===== src/rtl/fibonacci_stream.sv =====
// Streams the Fibonacci sequence from two seeds over a valid/ready interface.
// Each accepted start emits up to `length` terms. Overflow is either wrapped
// (OVF_MODE=0) or ends the stream on the last representable term
// (OVF_MODE=1).
module fibonacci_stream #(
    parameter int DATA_WIDTH  = 8,
    parameter int COUNT_WIDTH = 8,
    parameter int OVF_MODE    = 0
) (
    input  logic                   clk,
    input  logic                   resetn,
    input  logic                   start,
    input  logic [DATA_WIDTH-1:0]  seed_a,
    input  logic [DATA_WIDTH-1:0]  seed_b,
    input  logic [COUNT_WIDTH-1:0] length,
    input  logic                   out_ready,
    output logic                   out_valid,
    output logic [DATA_WIDTH-1:0]  out_data,
    output logic                   out_last,
    output logic                   busy,
    output logic                   overflow
);

    typedef enum logic {IDLE, RUN} state_t;

    state_t                 state, state_nxt;
    logic [DATA_WIDTH-1:0]  a, b;
    logic                   a_ovf, b_ovf;
    logic [COUNT_WIDTH-1:0] cnt, len;
    logic                   load, advance, set_ovf, handshake;
    logic [DATA_WIDTH:0]    sum;

    // Full-width add: the extra MSB is the carry out of the term width.
    function automatic logic [DATA_WIDTH:0] add_carry(input logic [DATA_WIDTH-1:0] x,
                                                      input logic [DATA_WIDTH-1:0] y);
        return {1'b0, x} + {1'b0, y};
    endfunction

    assign sum       = add_carry(a, b);
    assign out_valid = (state == RUN);
    assign busy      = (state == RUN);
    assign out_data  = a;
    assign handshake = out_valid && out_ready;

    // Last-term detection; in stop mode a pending carry in b also ends the stream.
    always_comb begin
        out_last = 1'b0;
        if (state == RUN) begin
            out_last = (cnt == (len - 1'b1));
            if (OVF_MODE != 0)
                out_last = out_last || b_ovf;
        end
    end

    // Next-state and control strobes for the IDLE/RUN controller.
    always_comb begin
        state_nxt = state;
        load      = 1'b0;
        advance   = 1'b0;
        set_ovf   = 1'b0;
        case (state)
            IDLE: begin
                if (start && (length != '0)) begin
                    load      = 1'b1;
                    state_nxt = RUN;
                end
            end
            RUN: begin
                if (handshake) begin
                    if (out_last)
                        state_nxt = IDLE;
                    else
                        advance = 1'b1;
                end
                if (OVF_MODE != 0)
                    set_ovf = handshake && out_last && b_ovf;
                else
                    set_ovf = handshake && a_ovf;
            end
            default: state_nxt = IDLE;
        endcase
    end

    // State and term registers; reset wins over start and any handshake.
    always_ff @(posedge clk) begin
        if (resetn) begin
            state    <= IDLE;
            a        <= '0;
            b        <= '0;
            a_ovf    <= 1'b0;
            b_ovf    <= 1'b0;
            cnt      <= '0;
            len      <= '0;
            overflow <= 1'b0;
        end else begin
            state <= state_nxt;
            if (load) begin
                a        <= seed_a;
                b        <= seed_b;
                a_ovf    <= 1'b0;
                b_ovf    <= 1'b0;
                cnt      <= '0;
                len      <= length;
                overflow <= 1'b0;
            end else begin
                if (advance) begin
                    a     <= b;
                    a_ovf <= b_ovf;
                    b     <= sum[DATA_WIDTH-1:0];
                    b_ovf <= sum[DATA_WIDTH];
                    cnt   <= cnt + 1'b1;
                end
                if (set_ovf)
                    overflow <= 1'b1;
            end
        end
    end

endmodule

===== config.mk =====
export PLATFORM = asap7
export DESIGN_NAME = fibonacci_stream
export DESIGN_NICKNAME = d
export VERILOG_FILES = /design/src/rtl/fibonacci_stream.sv
export SDC_FILE = /design/constraint.sdc
export NUM_CORES = 1
export LEC_CHECK = 0
export BUFFER_PORTS_ARGS = -buffer_cell BUFx2_ASAP7_75t_R
export CORE_ASPECT_RATIO = 1.5
export CORE_UTILIZATION = 37
export CORNER = WC
export CTS_CLUSTER_SIZE = 40
export DETAILED_ROUTE_END_ITERATION = 16
export SYNTH_ARGS = -nofsm -noshare
export SYNTH_HDL_FRONTEND = slang
export SYNTH_SLANG_ARGS = --single-unit

===== constraint.sdc =====
# times in ps, capacitances in fF
create_clock -name clk -period 670 [get_ports clk]
set_input_delay 67 -clock clk [delete_from_list [all_inputs] [get_ports clk]]
set_output_delay 67 -clock clk [all_outputs]
set_load 2 [all_outputs]

==> results of run 1 <==
## area by class of cell
| cell class | instances | area (um2) |
|---|---|---|
| clock buffers | 8 | 1.04 |
| fillers | 595 | 63.3 |
| inverters | 38 | 1.66 |
| multi-input cells | 211 | 24.9 |
| flip-flops and latches | 36 | 10.5 |
| well taps | 94 | 2.74 |
| repair buffers | 47 | 3.43 |
## metal layers
metal | wire length, um | part of all wire
M2 | 311 | 0.37
M3 | 450 | 0.54
M4 | 39 | 0.047
M5 | 30 | 0.036
M6 | 0 | 0
M7 | 0 | 0
## cell usage in the layout (no fill, tap or decap), drive strengths merged, types with 7 or more instances in the layout
master,count
BUF,55
INV,38
DFFHQN,36
OA211,24
AND2,16
XNOR2,16
AND3,14
OR3,14
NAND2,14
AND5,13
AO21,13
OA21,10
AO221,9
NOR2,8
OR2,8
AO31,7
## registers in the layout, indices dropped and copies added (netlist names)
name,flops
b,8
cnt,8
len,8
out_data,8
a_ovf,1
b_ovf,1
busy,1
overflow,1
## worst register-to-register path: stages (launching register included)
cell	delay, ps
DFFHQNx1	108
AND4x2	85
XNOR2x2	68
AO21x1	38
OR5x1	110
BUFx2	76
AO32x1	61
AOI211x1	23
## through the flow
| stage | utilization | power, mW | instances | worst slack [ps] | cell area, um2 |
|---|---|---|---|---|---|
| finish | 0.412 | 0.141 | 434 | 80.9 | 44.3 |
| global route | 0.412 | 0.145 | 434 | 60.3 | 44.3 |
| CTS | 0.412 | 0.141 | 434 | 82.1 | 44.3 |
| detailed placement | 0.402 | 0.103 | 426 | 85.3 | 43.3 |
| global placement | 0.402 | 0.102 | 426 | 88.6 | 43.3 |
| floorplan | - | 0.0987 | 322 | 141 | 40.4 |
## power breakdown
part / leakage, nW / switching [mW] / total [mW] / internal (mW)
registers: 97.2 / 0.00521 / 0.0597 / 0.0544
logic: 376 / 0.0184 / 0.0410 / 0.0222
clock network: 18.6 / 0.0176 / 0.0400 / 0.0224
## cell families (layout without fill, tap and decap cells)
logic type | count (synthesis) | count (layout) | share of synthesized area
AO/OA/AOI/OAI | 84 | 84 | 0.275
adder cells (fa/ha/maj) | 6 | 6 | 0.0213
flip-flops | 36 | 36 | 0.260
buffers and inverters | 75 | 93 | 0.123
XOR/XNOR | 21 | 21 | 0.0844
AND/OR/NAND/NOR | 100 | 100 | 0.237
## final timing paths
check                           cells past startpoint  slack [ps]    end
worst min-delay path                                2          21   busy
worst max register to register                      7          81   b[1]
worst max-delay path                                7          81   b[1]
worst min register to register                      1          87  a_ovf
==> results by group, run 1 <==
GRT
  • Global-route wire length before repair: ~1.3 mm
  • M3 Usage GRT: 0.150
  • Layer with the highest usage: M3
  • Global Route M4 Usage: 0.0154
  • Maximum number of pins on one net before global-route repair: 25
  • Via count of the first global-routing pass: approximately 2800
  • M2 global-route usage: 0.128
  • Total congestion overflow: 0
  • Aggregate global-route resource usage: 0.0664

Place
  • Global placement routability congestion: 0.559
  • Post-detailed-placement half-perimeter wirelength: roughly 630 um
  • I/O Buffers: 39

Worst setup path
  • Req. time, crit path: between 700 and 800 ps
  • Reg-to-reg startpoint: len[1]
  • CP max stage cell: OR5x1
  • Critical path peak fanout: 13
  • Data arrival time of the critical path: ~650 ps
  • Startpoint types: flop
  • Crit path kind: reg2reg
  • Dominant delay contributor by cell family on the critical path: simple AND/OR/NAND/NOR gates
  • Critical Path Max Stage Delay: 110 ps
  • Sequence of cells on the critical path: AND4x2, XNOR2x2, AO21x1, OR5x1, BUFx2, AO32x1, AOI211x1
  • Endpoint type of the worst setup path: flop
  • Launch point of the worst path: len[1]
  • Count of buffering cells on the critical path with inverters included: 1

Cells and area
  • Layout overhead on the synthesized area: 9.60%
  • Post-layout net count: around 370
  • Fraction of layout cells with a size suffix above 1: 0.447
  • Antenna diode instance count: 0

Yosys
  • Post-Syn Nets: 351
  • Area fraction of the dominant cell type after synthesis: 0.260
  • Top cell types by occurrence after synthesis: INVx1, DFFHQNx1, BUFx2
  • Post-synth top flop: DFFHQNx1
  • Top cells by area, synth: DFFHQNx1, OA211x2, XNOR2x2
  • Post-synthesis cell type count: 41
  • Cells after synthesis: approximately 320
  • Fraction of the yosys area taken by sequential cells: 0.260
  • Ys async rst share: 0
  • Avg Synthesized Cell Area: 0.126 um2
  • Synthesized cell area: a little over 40 um2
  • Cell with the most instances after synthesis: INVx1
  • Flop and latch count out of synthesis: 36
  • Yosys top cell by area: DFFHQNx1
  • Synth warnings: 1

Die
  • Total number of placement rows: 47
  • Core ar.: 108 um2
  • I/O pin total: 40
  • Die Width: approximately 11 um
  • Initial cell density of the core: 0.376
  • Floorplan die area: about 160 um2
  • Die boundary height: around 15 um

Timing
  • Unrepaired setup endpoints after global routing: false
  • Setup Total Neg Slack: 0 ps
  • Top achievable clock speed: 1.70 GHz
  • Number of hold-slack violations in the final timing report: 0
  • Rel. slew slack: 0.326
  • WHS: between 20 and 25 ps
  • Setup-failing EPs final: 0
  • Transition time at the pin with the least slew margin: approximately 220 ps
  • Crit share post-route: 0.879
  • Final Max Tran Viols: 0
  • Final critical-path required period: 589 ps
  • Worst clock skew: roughly 5.4 ps

Drt
  • Length of the first detailed-routing pass in iterations: 3
  • Drt initial violations: 72
  • Number of DRC violations after detailed routing: 0
  • Detail-routed via count per cell: between 6 and 7
  • Total Wirelength: between 800 and 900 um
  • Mean routed wirelength per cell: around 1.9 um
  • Via count: between 2000 and 3000
  • Post-route ant nets: 0

Job
  • Number of violations of the max-capacitance limit: 0

Worst hold path
  • Hold WC Path Type: in2reg
  • Startpoint of the worst hold path: resetn

Clocking
  • Worst-case clock buffer depth: 2
  • Clock tree from TritonCTS: built
  • Clock slew seen by the registers of the worst setup and hold paths: roughly 35 ps
  • Clock buffer count from CTS: 5
  • Setup fix buffers added after clock tree synthesis: 0
  • Latest clock arrival within the worst-skew pair: between 80 and 90 ps
  • Clock Tree Root: BUFx4
  • Total of hold buffers inserted after clock tree synthesis: 0
  • Number of instances resized during post-cts repair: 0
  • Maximum level of the CTS H-tree: 2
  • Clock net sink count: 36

Run status
  • Result of the run: finished clean

Power
  • Static leakage: 492 nW
  • Peak VDD IR: 833 uV
  • Power Density: 3180 nW/um2
Note: power is estimated with default switching activity, not from simulation.
==> run 2, diff against run 1 <==
--- a/config.mk
+++ b/config.mk
@@ -6,11 +6,13 @@
 export NUM_CORES = 1
 export LEC_CHECK = 0
 export BUFFER_PORTS_ARGS = -buffer_cell BUFx2_ASAP7_75t_R
+export CELL_PAD_IN_SITES_DETAIL_PLACEMENT = 0
+export CELL_PAD_IN_SITES_GLOBAL_PLACEMENT = 1
 export CORE_ASPECT_RATIO = 1.5
 export CORE_UTILIZATION = 37
 export CORNER = WC
-export CTS_CLUSTER_SIZE = 40
 export DETAILED_ROUTE_END_ITERATION = 16
+export PLACE_DENSITY_LB_ADDON = 0.1
 export SYNTH_ARGS = -nofsm -noshare
 export SYNTH_HDL_FRONTEND = slang
 export SYNTH_SLANG_ARGS = --single-unit
==> run 2 against run 1 <==
- cell count shrank 0.23%
- count of clock-buffer cells in the layout stayed put
- clock power is 19% lower
- worst hold slack better by 2.3 ps
- combinational power is essentially flat
- first-iteration DRC count unchanged
- global-route usage grew 0.61 points
- setup slack worse by 6.7 ps
- utilization down 0.30 points
- critical path type unchanged
- critical endpoint unchanged
- largest cell class unchanged
==> results by group, run 2 (synthesis results as in run 1) <==
Worst setup path
  • Critical path peak fanout: 12
  • Req. time, crit path: ~730 ps
  • Crit path kind: reg2reg
  • Sequence of cells on the critical path: AND4x2, XNOR2x2, AO21x1, OR5x1, BUFx2, AO32x1, AOI211x1
  • Count of buffering cells on the critical path with inverters included: 1
  • Critical Path Max Stage Delay: about 110 ps
  • Endpoint type of the worst setup path: flop
  • CP max stage cell: OR5x1
  • Data arrival time of the critical path: 656 ps
  • Dominant delay contributor by cell family on the critical path: simple AND/OR/NAND/NOR gates
  • Startpoint types: flop

Job
  • Number of violations of the max-capacitance limit: 0

Clocking
  • Latest clock arrival within the worst-skew pair: about 81 ps
  • Total of hold buffers inserted after clock tree synthesis: 0
  • Number of instances resized during post-cts repair: 0
  • Maximum level of the CTS H-tree: 2
  • Worst-case clock buffer depth: 2
  • Clock slew seen by the registers of the worst setup and hold paths: roughly 34 ps
  • Clock buffer count from CTS: 5
  • Clock net sink count: 36
  • Clock Tree Root: BUFx4
  • Clock tree from TritonCTS: built
  • Setup fix buffers added after clock tree synthesis: 0

GRT
  • Total congestion overflow: 0
  • Maximum number of pins on one net before global-route repair: 25
  • Via count of the first global-routing pass: 2830
  • Global-route wire length before repair: about 1.4 mm
  • Aggregate global-route resource usage: 0.0725

Place
  • I/O Buffers: 39
  • Post-detailed-placement half-perimeter wirelength: between 600 and 700 um
  • Global placement routability congestion: ~0.53
  • Number of placed cells counting well taps: about 430

Drt
  • Mean routed wirelength per cell: between 2 and 2.5 um
  • Number of DRC violations after detailed routing: 0
  • Total Wirelength: 899 um
  • Detail-routed via count per cell: roughly 6.6
  • Total length of routed M4 wires: between 40 and 50 um
  • Length of the first detailed-routing pass in iterations: 4
  • Via count: 2871
  • M2 Wirelength: ~310 um
  • M3 wirelength from detailed routing: just over 500 um
  • Drt initial violations: 72
  • Top metal layer carrying routed signals: M5
  • Post-route ant nets: 0

Timing
  • Unrepaired setup endpoints after global routing: false
  • Worst clock skew: approximately 5.3 ps
  • Crit share post-route: 0.889
  • Transition time at the pin with the least slew margin: between 150 and 200 ps
  • Top achievable clock speed: about 1.7 GHz
  • Setup-failing EPs final: 0
  • Setup Total Neg Slack: 0 ps
  • Number of hold-slack violations in the final timing report: 0
  • Rel. slew slack: 0.424
  • Final Max Tran Viols: 0
  • Final critical-path required period: between 500 and 600 ps

Die
  • Die boundary height: roughly 15 um
  • Initial cell density of the core: 0.376
  • Total number of placement rows: 47
  • I/O pin total: 40
  • Core ar.: 108 um2
  • Die Width: 10.5 um
  • Floorplan die area: 156 um2

Power
  • Power Density: roughly 3000 nW/um2
  • Peak VDD IR: between 900 and 1000 uV
  • Static leakage: 485 nW

Run status
  • Result of the run: finished clean

Worst hold path
  • Hold WC Path Type: in2reg

Cells and area
  • Fraction of layout cells with a size suffix above 1: 0.445
  • Number of fillers in the final layout: a little under 600
  • Non-filler cells in the finished layout: ~430
  • Antenna diode instance count: 0
  • Highest-count cells in the layout ignoring fill and taps: BUFx2, INVx1, DFFHQNx1, OA211x2, AND2x2
  • Layout overhead on the synthesized area: 8.80%
  • Commonest non-fill, non-tap cell in the layout: BUFx2
  • Post-layout net count: about 370
==> run 2: cell types whose count changed in the layout (fill, tap and decap cells not counted) <==
cell | before | now
BUFx10 | 2 | 0
BUFx3 | 0 | 1
==> run 2: metrics by stage <==
stage / power (mW) / util / setup WS [ps] / instance area (um2) / hold WS (ps)
final: 0.133 / 0.409 / 74.3 / 44.0 / 23.7
after global routing: 0.138 / 0.409 / 55.6 / 44.0 / 25.4
after CTS: 0.134 / 0.409 / 74.5 / 44.0 / 26.0
after detailed placement: 0.103 / 0.402 / 76.4 / 43.2 / 85.7
after global placement: 0.103 / 0.402 / 79.5 / 43.2 / 86.5
after floorplan: 0.0987 / - / 141 / 40.4 / 81.7
==> run 2: per-layer routing <==
metal | global-route usage | vias to the layer above
M6 | 0 | 0
M2 | 0.128 | 1567
M3 | 0.176 | 111
M4 | 0.0193 | 28
M1 | - | 1165
M7 | 0 | -
M5 | 0.0220 | 0
==> run 2: path summary, 6_finish.rpt <==
kind | startpoint | endpoint | slack, ps | cells after the start
min | resetn | busy | 24 | 2
max | len[1] | b[1] | 74 | 7
min reg2reg | a_ovf | a_ovf | 87 | 1
max reg2reg | len[1] | b[1] | 74 | 7
==> run 2: area by class of cell <==
class | instances | area (um2) | area share
multi-input cells | 211 | 24.9 | 0.567
flip-flops and latches | 36 | 10.5 | 0.239
repair buffers | 46 | 3.37 | 0.0766
well taps | 94 | 2.74 | 0.0623
inverters | 38 | 1.66 | 0.0378
clock buffers | 8 | 0.773 | 0.0176
==> run 2: power breakdown <==
part	switching, mW	total [mW]	internal (mW)
sequential	0.00534	0.0598	0.0544
combinational	0.0184	0.0409	0.0222
clock	0.0174	0.0324	0.0149
total	0.0411	0.133	0.0915
